--- config.mk ---
export PLATFORM = asap7
export DESIGN_NAME = ext_out_uart_tx
export DESIGN_NICKNAME = d
export VERILOG_FILES = /design/src/rtl/ext_out_uart_tx.sv
export SDC_FILE = /design/constraint.sdc
export NUM_CORES = 1
export LEC_CHECK = 0
export BUFFER_PORTS_ARGS = -buffer_cell BUFx2_ASAP7_75t_R
export CELL_PAD_IN_SITES_DETAIL_PLACEMENT = 1
export CELL_PAD_IN_SITES_GLOBAL_PLACEMENT = 2
export CORE_MARGIN = 1.5
export CORE_UTILIZATION = 42
export CORNER = BC
export CTS_BUF_LIST = BUFx16f_ASAP7_75t_R
export CTS_CLUSTER_DIAMETER = 50
export DETAILED_ROUTE_END_ITERATION = 10
export PLACE_DENSITY = 0.88
export SYNTH_ARGS = -nofsm -noshare
export SYNTH_HDL_FRONTEND = slang
export SYNTH_SLANG_ARGS = --single-unit
--- constraint.sdc ---
# times in ps, capacitances in fF
create_clock -name clk -period 302 [get_ports clk]
set_input_delay 45.3 -clock clk [delete_from_list [all_inputs] [get_ports clk]]
set_output_delay 45.3 -clock clk [all_outputs]
set_load 1 [all_outputs]
--- src/rtl/ext_out_uart_tx.sv ---
// Captures changes on the processor output port into a small FIFO and sends them as 8N1 UART frames.
// Define EXT_OUT_PARITY_EN to insert an even-parity bit between the data bits and the stop bit.
module ext_out_uart_tx #(
   parameter int CLKS_PER_BIT = 8,
   parameter int FIFO_DEPTH   = 4
) (
   input  logic       clk,
   input  logic       Reset_n,
   input  logic [7:0] OutExtWorld,
   input  logic       tx_en,
   input  logic       clear_ovf,
   output logic       uart_tx,
   output logic       busy,
   output logic       fifo_empty,
   output logic       fifo_full,
   output logic       overflow
);

   localparam int PTR_W = $clog2(FIFO_DEPTH);
   localparam int CNT_W = PTR_W + 1;
   localparam logic [CNT_W-1:0] CNT_FULL  = CNT_W'(FIFO_DEPTH);
   localparam logic [15:0]      BAUD_LAST = 16'(CLKS_PER_BIT - 1);

`ifdef EXT_OUT_PARITY_EN
   typedef enum logic [2:0] {IDLE, START, DATA, PARITY, STOP} state_t;
`else
   typedef enum logic [2:0] {IDLE, START, DATA, STOP} state_t;
`endif

   state_t           state;
   logic [7:0]       last_val;
   logic [7:0]       mem [FIFO_DEPTH];
   logic [PTR_W-1:0] wr_ptr;
   logic [PTR_W-1:0] rd_ptr;
   logic [CNT_W-1:0] count;
   logic [7:0]       shift;
   logic [2:0]       bit_cnt;
   logic [15:0]      baud_cnt;
   logic             capture;
   logic             pop;
   logic             push;
   logic             drop;
`ifdef EXT_OUT_PARITY_EN
   logic             parity_bit;
`endif

   // Pop looks at the registered count, so a byte pushed this cycle waits one cycle.
   assign capture    = tx_en && (OutExtWorld != last_val);
   assign pop        = (state == IDLE) && (count != '0);
   assign push       = capture && ((count != CNT_FULL) || pop);
   assign drop       = capture && !push;
   assign fifo_empty = (count == '0);
   assign fifo_full  = (count == CNT_FULL);

   always_ff @(posedge clk or negedge Reset_n) begin
      if (!Reset_n) begin
         last_val <= 8'h00;
         wr_ptr   <= '0;
         rd_ptr   <= '0;
         count    <= '0;
         overflow <= 1'b0;
      end else begin
         if (capture)
            last_val <= OutExtWorld;
         if (push)
            wr_ptr <= wr_ptr + 1'b1;
         if (pop)
            rd_ptr <= rd_ptr + 1'b1;
         case ({push, pop})
            2'b10:   count <= count + 1'b1;
            2'b01:   count <= count - 1'b1;
            default: count <= count;
         endcase
         if (drop)
            overflow <= 1'b1;
         else if (clear_ovf)
            overflow <= 1'b0;
      end
   end

   always_ff @(posedge clk) begin
      if (push)
         mem[wr_ptr] <= OutExtWorld;
   end

   // Every state holds for CLKS_PER_BIT cycles; uart_tx is registered on the transition into each bit.
   always_ff @(posedge clk or negedge Reset_n) begin
      if (!Reset_n) begin
         state    <= IDLE;
         uart_tx  <= 1'b1;
         busy     <= 1'b0;
         shift    <= 8'h00;
         bit_cnt  <= 3'd0;
         baud_cnt <= 16'd0;
`ifdef EXT_OUT_PARITY_EN
         parity_bit <= 1'b0;
`endif
      end else begin
         case (state)
            IDLE: begin
               uart_tx <= 1'b1;
               if (pop) begin
                  shift    <= mem[rd_ptr];
`ifdef EXT_OUT_PARITY_EN
                  parity_bit <= ^mem[rd_ptr];
`endif
                  state    <= START;
                  uart_tx  <= 1'b0;
                  busy     <= 1'b1;
                  baud_cnt <= BAUD_LAST;
               end
            end
            START: begin
               if (baud_cnt == 16'd0) begin
                  state    <= DATA;
                  uart_tx  <= shift[0];
                  shift    <= shift >> 1;
                  bit_cnt  <= 3'd0;
                  baud_cnt <= BAUD_LAST;
               end else begin
                  baud_cnt <= baud_cnt - 1'b1;
               end
            end
            DATA: begin
               if (baud_cnt == 16'd0) begin
                  baud_cnt <= BAUD_LAST;
                  if (bit_cnt == 3'd7) begin
`ifdef EXT_OUT_PARITY_EN
                     state   <= PARITY;
                     uart_tx <= parity_bit;
`else
                     state   <= STOP;
                     uart_tx <= 1'b1;
`endif
                  end else begin
                     bit_cnt <= bit_cnt + 1'b1;
                     uart_tx <= shift[0];
                     shift   <= shift >> 1;
                  end
               end else begin
                  baud_cnt <= baud_cnt - 1'b1;
               end
            end
`ifdef EXT_OUT_PARITY_EN
            PARITY: begin
               if (baud_cnt == 16'd0) begin
                  state    <= STOP;
                  uart_tx  <= 1'b1;
                  baud_cnt <= BAUD_LAST;
               end else begin
                  baud_cnt <= baud_cnt - 1'b1;
               end
            end
`endif
            STOP: begin
               if (baud_cnt == 16'd0) begin
                  state <= IDLE;
                  busy  <= 1'b0;
               end else begin
                  baud_cnt <= baud_cnt - 1'b1;
               end
            end
            default: begin
               state   <= IDLE;
               uart_tx <= 1'b1;
               busy    <= 1'b0;
            end
         endcase
      end
   end

endmodule

==> run metrics, run 1 <==
DRT Pass-1 Iters=3; WS Path Type=flip-flop to flip-flop; CTS tree=built; clk buf depth=2; share of cells above drive strength 1=a little under a quarter; final number of max-transition violations=0; Setup violations, final=0; DRT antenna net count=0; pwr dens=between 30000 and 40000 nW/um^2; DRC=0; Core ar.=around 140 sq um; Seq/Total Area, Yosys=between 40 and 50%; pin count of the biggest net entering global routing=48; Rows=43; Die Width=14.91 um; GR Overflow Total=0; I/O pin total=17; instance count of the mapped netlist=429; crit-path max FO=17; highest-count cells in the layout ignoring fill and taps=AO21x1 (63), NOR2x1 (47), DFFASRHQNx1 (47), TIEHIx1 (47), INVx1 (38); RSZ-0062 raised after global routing=false; total track usage=slightly above 6%; first-pass GRT wire length=~1800 um; Final Hold Viols=0; total design power=between 2 and 2.5 mW; Final Skew=roughly 4.6 ps; initial DRC count=92; Sum Neg Setup Slack=0 ps; Post-DP Area=~64 sq um; hpwl dp=763.8 um; final net count=roughly 500; Initial Utilization=between 40% and 50%; clock-pin slew on the worst setup and hold paths=9 ps; Die Ht=about 15 um; peak supply drop=about 8.6 mV; flop-to-flop setup slack=47 ps; H-tree Lvls=3; # diodes=0; area grow syn2layout=12.56%; Critical Path Start Type=flip-flop; Critical Path AT=about 290 ps; leading cell type in the layout, fill and taps excluded=AO21x1; IO Port Bufs=16; Post-Syn Area=slightly below 60 sq um; critical path capture point type=flip-flop; number of setup buffers added after CTS=0; Mean Syn Cell Area=approximately 0.14 sq um; GP Congestion=0.5186; die area=~220 sq um; worst hold path class=primary input to flip-flop; FF/Latch Area=27.15 sq um; worst slew pin tran=162.9 ps; hold_buf cts=0; vias in the first global route=around 3700; top achievable clock speed=3.915 GHz; Root Buffer Master=BUFx16f; Synth cell types=32; status=finished, final reports clean; TritonCTS Sinks=79; Fillers=895; Tcrit/Tclk final=a little over four fifths; DR vias/cell=just under 7; area of the multi-input gates=around 29 sq um; final instance area=about 67 sq um; synthesized flop and latch total=79; CTS Buf Count=9; Via Count=roughly 3900; fin crit period=~260 ps; Clock Latency Late Sink=between 30 and 40 ps; PostCTS Resize Cnt=0; count of maximum capacitance violations=0; Pleak=~36 nW; synth warn=1; total wire length=roughly 1100 um; Slew HR=about half; wire per inst=around 1.9 um; WP data required=around 330 ps
[logic make-up (layout without fill, tap and decap cells)]
kind of cell,count (synthesis),in the layout,share of synthesized area [%]
xor gates and xnor gates,15,15,4.039
AOI/OAI and AO/OA,137,137,23.57
DFF,79,79,45.58
and+or+nand+nor,133,133,20.17
buffers and inverters,63,75,6.340
adders and majority gates,1,1,0.2203
other,1,47,0.07344
[final cells by class]
cell class,instances,area share [%]
multi-input combinational,286,42.65
sequential,79,40.50
clock buffer,9,4.306
tap,86,3.741
tie,47,3.067
inverter,38,2.479
timing repair buffer,21,2.392
clock inverter,7,0.8699
[worst paths after layout]
check,cells past startpoint,endpoint,startpoint
min in group asynchronous,1,bit_cnt[2]$_DFFE_PN0P_,Reset_n
hold / removal,2,overflow$_DFFE_PN0P_,clear_ovf
hold reg to reg,1,uart_tx$_DFFE_PN1P_,uart_tx$_DFFE_PN1P_
setup / recovery,6,shift[1]$_DFFE_PN0P_,baud_cnt[0]$_DFFE_PN0P_
setup reg to reg,6,shift[1]$_DFFE_PN0P_,baud_cnt[0]$_DFFE_PN0P_
max in group asynchronous,1,uart_tx$_DFFE_PN1P_,Reset_n
[power by group]
| part | switching, mW | internal [mW] | total, mW |
|---|---|---|---|
| logic | 0.395 | 0.453 | 0.848 |
| clock network | 0.185 | 0.283 | 0.468 |
| registers | 0.172 | 0.641 | 0.813 |
[registers in the layout, indices dropped and copies added (netlist names), 2 cells and up]
register  flops
baud_cnt     16
state         2
rd_ptr        2
bit_cnt       3
last_val      8
mem          32
shift         8
count         3
wr_ptr        2
[Yosys cell counts]
library cell / n / area [sq um]
OAI22x1: 3 / 0.4374
BUFx6f: 2 / 0.2916
AO22x1: 1 / 0.1312
NOR2x1: 47 / 4.112
AO21x2: 1 / 0.1021
AOI21x1: 13 / 1.516
BUFx3: 10 / 0.8748
AND3x1: 13 / 1.137
OR5x1: 1 / 0.1166
XOR2x2: 2 / 0.3208
OR3x1: 6 / 0.5249
NAND2x1: 27 / 2.362
DFFHQNx1: 32 / 9.331
AO21x1: 63 / 5.511
AND2x2: 19 / 1.662
AND4x2: 1 / 0.1166
OA21x2: 17 / 1.735
AOI22x1: 2 / 0.2916
XNOR2x2: 13 / 2.085
BUFx2: 13 / 0.9477
INVx1: 38 / 1.662
OR2x2: 4 / 0.3499
AND4x1: 11 / 1.123
OA211x2: 20 / 2.333
AO32x1: 8 / 0.9331
AND2x4: 1 / 0.1458
TIEHIx1: 1 / 0.04374
DFFASRHQNx1: 47 / 17.82
NAND3x1: 1 / 0.1604
OR4x1: 2 / 0.2041
MAJx2: 1 / 0.1312
OAI21x1: 9 / 1.050
[through the flow]
| stage | util [%] | setup WS, ps | hold WS (ps) | cells |
|---|---|---|---|---|
| global route | 48.60 | 38.17 | 8.956 | 573 |
| global placement | 46.09 | 49.45 | 38.34 | 557 |
| detailed placement | 46.09 | 49.84 | 38.76 | 557 |
| CTS | 48.60 | 45.89 | 8.114 | 573 |
| floorplan | - | 77.70 | 19.51 | 475 |
| finish | 48.60 | 46.56 | 10.78 | 573 |
[layer usage]
layer	wire length, um	up-vias	GRT usage [%]
M1	-	1516	-
M2	476	2205	15.04
M3	518	158	11.68
M4	70	19	1.975
M5	21	0	1.757
M6	0	0	0
M7	0	-	0
[critical path, cell delays in order, from the launching register on]
cell	delay (ps)
DFFASRHQNx1	55
AND4x2	40
AND3x1	26
AO32x1	22
AND3x1	61
NOR2x1	16
AO21x2	21
No activity file was read; power rests on OpenSTA's default activity.
==> inputs of run 2 (changes only) <==
--- a/config.mk
+++ b/config.mk
@@ -9,12 +9,12 @@
 export CELL_PAD_IN_SITES_DETAIL_PLACEMENT = 1
 export CELL_PAD_IN_SITES_GLOBAL_PLACEMENT = 2
 export CORE_MARGIN = 1.5
-export CORE_UTILIZATION = 42
+export CORE_UTILIZATION = 38
 export CORNER = BC
 export CTS_BUF_LIST = BUFx16f_ASAP7_75t_R
 export CTS_CLUSTER_DIAMETER = 50
 export DETAILED_ROUTE_END_ITERATION = 10
-export PLACE_DENSITY = 0.88
+export PLACE_DENSITY = 0.84
 export SYNTH_ARGS = -nofsm -noshare
 export SYNTH_HDL_FRONTEND = slang
 export SYNTH_SLANG_ARGS = --single-unit
==> constraint.sdc (replaced) <==
# times in ps, capacitances in fF
create_clock -name clk -period 220 [get_ports clk]
set_input_delay 33 -clock clk [delete_from_list [all_inputs] [get_ports clk]]
set_output_delay 33 -clock clk [all_outputs]
set_load 1 [all_outputs]
==> run 2 against run 1 <==
Total power up 45%. First-iteration DRC count up 3.3%. Cell count up 4.7%. Clock power up 53%. Fmax up 19%. Sequential share of layout area down 1.9 points. Clock-buffer cell count up 2. Cell area up 5.0%. Non-clock buffer count up 23. Register-to-register slack worse by 40 ps. Routed wire length up 4.6%. Utilization down 2.2 points. Largest power group unchanged. Highest routed layer unchanged.
==> run metrics, run 2 (synthesized netlist as in run 1, its figures left out) <==
hpwl dp=812.9 um (+6.4%); Sum Neg Setup Slack=0 ps (unchanged); Final Skew=3.966 ps (-0.6326 ps); CTS Buf Count=9 (unchanged); DR vias/cell=6.707 (-1.4%); pin count of the biggest net entering global routing=28 (-42%); top achievable clock speed=4.675 GHz (+19%); Clock Latency Late Sink=38 ps (about the same); count of maximum capacitance violations=0 (unchanged); worst slew pin tran=99.56 ps (-63.36 ps); Slew HR=68.89% (+20 points); Core ar.=151.6 sq um (+9.9%); Critical Path AT=236 ps (-50 ps); number of setup buffers added after CTS=0 (unchanged); sequence of cells on the critical path=AND4x2 -> AND2x4 -> NAND3x2 -> OA21x2 -> BUFx3 -> AOI21x1 -> OR2x2; crit-path max FO=10 (-7); DRT Pass-1 Iters=2 (-1); worst path buffer plus inverter count=1 (+1); H-tree Lvls=3 (unchanged); Die Width=15.52 um (+4.1%); Critical Path Start Type=flip-flop; fin crit period=213.9 ps (-41.52 ps); # diodes=0 (unchanged); Tcrit/Tclk final=97.23% (+13 points); final number of max-transition violations=0 (unchanged); largest stage delay on the critical path=42 ps (-19 ps); total wire length=1137 um (+4.6%); Largest register FFs=32 (unchanged); Initial Utilization=39.30% (-3.9 points); Via Count=4024 (+3.2%); leading cell type in the layout, fill and taps excluded=AO21x1; Setup violations, final=0 (unchanged); highest-count cells in the layout ignoring fill and taps=AO21x1 (63), NOR2x1 (47), DFFASRHQNx1 (47), TIEHIx1 (47), INVx1 (38); worst hold margin=10.61 ps (-0.1686 ps); Root Buffer Master=BUFx16f; Rows=45 (+4.7%); TritonCTS Sinks=79 (unchanged); RSZ-0062 raised after global routing=false; total track usage=5.882% (-0.34 points); share of cells above drive strength 1=27.45% (+3.6 points); Die Ht=15.52 um (+4.1%); vias in the first global route=3908 (+6.8%); Top reg by flops=mem; pwr dens=43740 nW/um^2 (+38%); first-pass GRT wire length=1873 um (+2.6%); DRC=0 (unchanged); initial DRC count=95 (+3.3%); die area=240.8 sq um (+8.4%); WS Path Type=flip-flop to flip-flop; CTS tree=built; hold_buf cts=1 (+1); IO Port Bufs=16 (unchanged); top cell family by delay on the critical path=simple AND/OR/NAND/NOR gates; clock-pin slew on the worst setup and hold paths=11 ps (about the same); GP Congestion=0.5189 (about the same); I/O pin total=17 (unchanged); Final Hold Viols=0 (unchanged); peak supply drop=8.420 mV (-2.5%); WP data required=242 ps (-91 ps); PostCTS Resize Cnt=0 (unchanged); Crit-path slowest cell=DFFASRHQNx1; biggest regs=mem (32), baud_cnt (16); final net count=517 (+4.7%); area grow syn2layout=18.14%; Pleak=38.97 nW (+8.6%); GR Overflow Total=0 (unchanged); DRT antenna net count=0 (unchanged); clk buf depth=2 (unchanged); critical path capture point type=flip-flop; worst hold path class=primary input to flip-flop; status=finished, final reports clean; wire per inst=1.895 um (-0.11%)
## run 2: changes by cell type in the layout (fill, tap and decap cells not counted), sizes merged
cell / delta
INV: -3
CKINVDC: +1
BUF: +25
## run 2: report_power, final
group / leakage (nW) / switching (mW) / total, mW / internal (mW)
clock network: 3.88 / 0.253 / 0.718 / 0.465
logic: 24.8 / 0.602 / 1.28 / 0.678
registers: 10.3 / 0.201 / 1.08 / 0.880
## run 2: routing by layer
layer  global-route usage (%)  wire [um]
M7                          0          0
M6                          0          0
M5                      1.942         27
M4                      1.229         51
M3                      11.42        553
M2                      14.03        505
## run 2: area by class of cell
class                      instances  area [sq um]
fill                             980         81.20
multi-input combinational        286         28.72
sequential                        79         27.15
timing repair buffer              44         4.010
clock buffer                      11         3.528
tap                               90         2.624
tie                               47         2.056
inverter                          38         1.662
clock inverter                     5        0.6124
## run 2: final timing paths
| path | start | to | slack, ps | depth (start not counted) |
|---|---|---|---|---|
| worst max register to register | baud_cnt[1]$_DFFE_PN0P_ | baud_cnt[12]$_DFFE_PN0P_ | 6 | 7 |
| worst min register to register | baud_cnt[7]$_DFFE_PN0P_ | baud_cnt[7]$_DFFE_PN0P_ | 39 | 1 |
| max in group asynchronous | Reset_n | last_val[2]$_DFFE_PN0P_ | 151 | 2 |
| worst min-delay path | clear_ovf | overflow$_DFFE_PN0P_ | 11 | 3 |
| min in group asynchronous | Reset_n | baud_cnt[15]$_DFFE_PN0P_ | 11 | 1 |
| worst max-delay path | baud_cnt[1]$_DFFE_PN0P_ | baud_cnt[12]$_DFFE_PN0P_ | 6 | 7 |
## run 2: tightest hold or removal path: stages
cell and delay [ps]:
BUFx2 10, BUFx2 12, OAI22x1 6
## run 2: metrics by stage
step           std cells  worst slack, ps  utilization (%)  total power, mW  area [sq um]
2_1_floorplan        475           0.7755                -            2.196         61.70
3_3_place_gp         583            13.32            43.65            2.351         66.15
3_5_place_dp         583            9.076            43.65            2.373         66.15
4_1_cts              600            8.403            46.43            3.090         70.36
5_1_grt              600            2.630            46.43            3.181         70.36
6_report             600            6.085            46.43            3.078         70.36
==> inputs of run 3 (changes only) <==
--- a/config.mk
+++ b/config.mk
@@ -14,6 +14,7 @@
 export CTS_BUF_LIST = BUFx16f_ASAP7_75t_R
 export CTS_CLUSTER_DIAMETER = 50
 export DETAILED_ROUTE_END_ITERATION = 10
+export MAX_ROUTING_LAYER = M5
 export PLACE_DENSITY = 0.84
 export SYNTH_ARGS = -nofsm -noshare
 export SYNTH_HDL_FRONTEND = slang
==> run 3 against run 2 <==
Worst setup slack better by 0.65 ps. Critical endpoint unchanged. Sequential share of layout area grew 0.29 points. Critical path type unchanged. First-iteration DRC count up 60%. Non-clock buffer count did not move. Largest power group unchanged. Combinational power barely moved. Critical path depth unchanged. Cell count is the same. Total power is 1.6% lower.
==> run metrics, run 3 (synthesized netlist as in run 1, its figures left out) <==
GP Congestion=0.5363 (+3.4%); TritonCTS Sinks=79 (unchanged); Clock Latency Late Sink=38 ps (about the same); FF/Latch Area=27.15 sq um (unchanged); DR vias/cell=6.660 (-0.70%); share of cells above drive strength 1=27.06% (-0.39 points); die area=240.8 sq um (unchanged); pin count of the biggest net entering global routing=28 (unchanged); area of the multi-input gates=28.72 sq um (unchanged); Die Ht=15.52 um (unchanged); worst hold path class=primary input to asynchronous set/reset pin; Final Non-Filler Cells=600 (unchanged); DRT antenna net count=0 (unchanged); first-pass GRT wire length=1883 um (+0.53%); Initial Utilization=39.30% (unchanged); Worst Setup EP=baud_cnt[12]$_DFFE_PN0P_; RSZ-0062 raised after global routing=false; Reg-to-Reg Start=baud_cnt[0]$_DFFE_PN0P_; top achievable clock speed=4.689 GHz (+0.31%); Util after Layout=46.08% (-0.35 points); PostCTS Resize Cnt=0 (unchanged); leading cell type in the layout, fill and taps excluded=AO21x1; Critical Path AT=236 ps (about the same); final instance area=69.84 sq um (-0.75%); final net count=517 (unchanged); Sum Neg Setup Slack=0 ps (unchanged); WL M2=505 um (unchanged); initial DRC count=152 (+60%); worst setup path start=baud_cnt[0]$_DFFE_PN0P_; WL M4=53 um (+3.9%); Root Buffer Master=BUFx16f; Post-DP Area=66.15 sq um (unchanged); Slew HR=67.27% (-1.6 points); Top reg by flops=mem; Final Skew=3.581 ps (-0.3852 ps); hpwl dp=814.3 um (+0.17%); critical path capture point type=flip-flop; vias in the first global route=3847 (-1.6%); Via Count=3996 (-0.70%); Core ar.=151.6 sq um (unchanged); CTS Buf Count=9 (unchanged); peak supply drop=8.058 mV (-4.3%); Final Hold Viols=0 (unchanged); I/O pin total=17 (unchanged); Critical Path Start Type=flip-flop; DRC=0 (unchanged); highest-count cells in the layout ignoring fill and taps=AO21x1 (63), NOR2x1 (47), DFFASRHQNx1 (47), TIEHIx1 (47), INVx1 (40); clock-pin slew on the worst setup and hold paths=9 ps (about the same); GR Overflow Total=0 (unchanged); crit-path max FO=10 (unchanged); total design power=3.028 mW (-1.6%); CTS tree=built; Die Width=15.52 um (unchanged); Pleak=38.62 nW (-0.91%); biggest regs=mem (32), baud_cnt (16); number of setup buffers added after CTS=0 (unchanged); depth of the most critical reg-to-reg path=7 (unchanged); total wire length=1147 um (+0.88%); pwr dens=43360 nW/um^2 (-0.87%); Setup violations, final=0 (unchanged); Tcrit/Tclk final=96.94% (-0.30 points); clk buf depth=2 (unchanged); count of maximum capacitance violations=0 (unchanged); fin crit period=213.3 ps (-0.6528 ps); wire per inst=1.912 um (+0.88%); IO Port Bufs=16 (unchanged); Fillers=965 (-1.5%); status=finished, final reports clean; WS Path Type=flip-flop to flip-flop; area grow syn2layout=17.26%; final number of max-transition violations=0 (unchanged); Rows=45 (unchanged); WP data required=243 ps (about the same); H-tree Lvls=3 (unchanged); FF-to-FF End=baud_cnt[12]$_DFFE_PN0P_; Placed Cells=583 (unchanged); Largest register FFs=32 (unchanged); total track usage=7.755% (+1.9 points); # diodes=0 (unchanged); WL M3=561 um (+1.4%); worst slew pin tran=104.7 ps (+5.191 ps); flop-to-flop setup slack=7 ps (about the same); DRT Pass-1 Iters=3 (+1)
run 3: worst max-delay path, cell delays in order (launching register included):
cell and delay (ps):
DFFASRHQNx1 42, AND4x2 35, AND2x4 22, NAND3x2 16
OA21x2 31, BUFx3 22, AOI21x1 9, OR2x2 15
run 3: final cells by class:
cell class,instances,area share [%]
clock buffer,10,4.593
tap,90,3.758
inverter,38,2.380
multi-input combinational,286,41.13
tie,47,2.944
timing repair buffer,44,5.741
clock inverter,6,0.5846
sequential,79,38.87
run 3: worst min path at each step:
| stage | endpoint | from | slack, ps |
|---|---|---|---|
| finish | baud_cnt[15]$_DFFE_PN0P_ | Reset_n | 10 |
| global route | overflow$_DFFE_PN0P_ | clear_ovf | 10 |
| CTS | overflow$_DFFE_PN0P_ | clear_ovf | 10 |
| detailed placement | baud_cnt[7]$_DFFE_PN0P_ | baud_cnt[7]$_DFFE_PN0P_ | 39 |
| global placement | overflow$_DFFE_PN0P_ | overflow$_DFFE_PN0P_ | 39 |
| floorplan | uart_tx$_DFFE_PN1P_ | Reset_n | 7 |
run 3: what timing repair did:
action / in CTS / in global routing
hold endpoints to repair: 1 / 0
hold buffers: 1 / 0
setup endpoints to repair: 0 / 0
run 3: power by group:
group | switching [mW] | leakage [nW] | total [mW] | internal (mW)
clock | 0.242 | 3.52 | 0.666 | 0.423
sequential | 0.201 | 10.3 | 1.08 | 0.880
combinational | 0.603 | 24.8 | 1.28 | 0.678
total | 1.05 | 38.6 | 3.03 | 1.98
run 3: through the flow:
stage / hold slack [ps] / setup WS (ps)
final: 9.818 / 6.737
after global placement: 38.56 / 13.25
after floorplan: 7.208 / 0.7755
after global routing: 10.34 / 0.8142
after detailed placement: 39.21 / 9.123
after CTS: 9.672 / 8.824
run 3: routing by layer:
layer	part of all wire, %	global-route usage [%]	vias up
M7	0	-	-
M6	0	-	0
M5	2.4	2.025	0
M4	4.6	1.196	20
M3	49	11.56	120
M2	44	14.28	2295
M1	-	-	1561
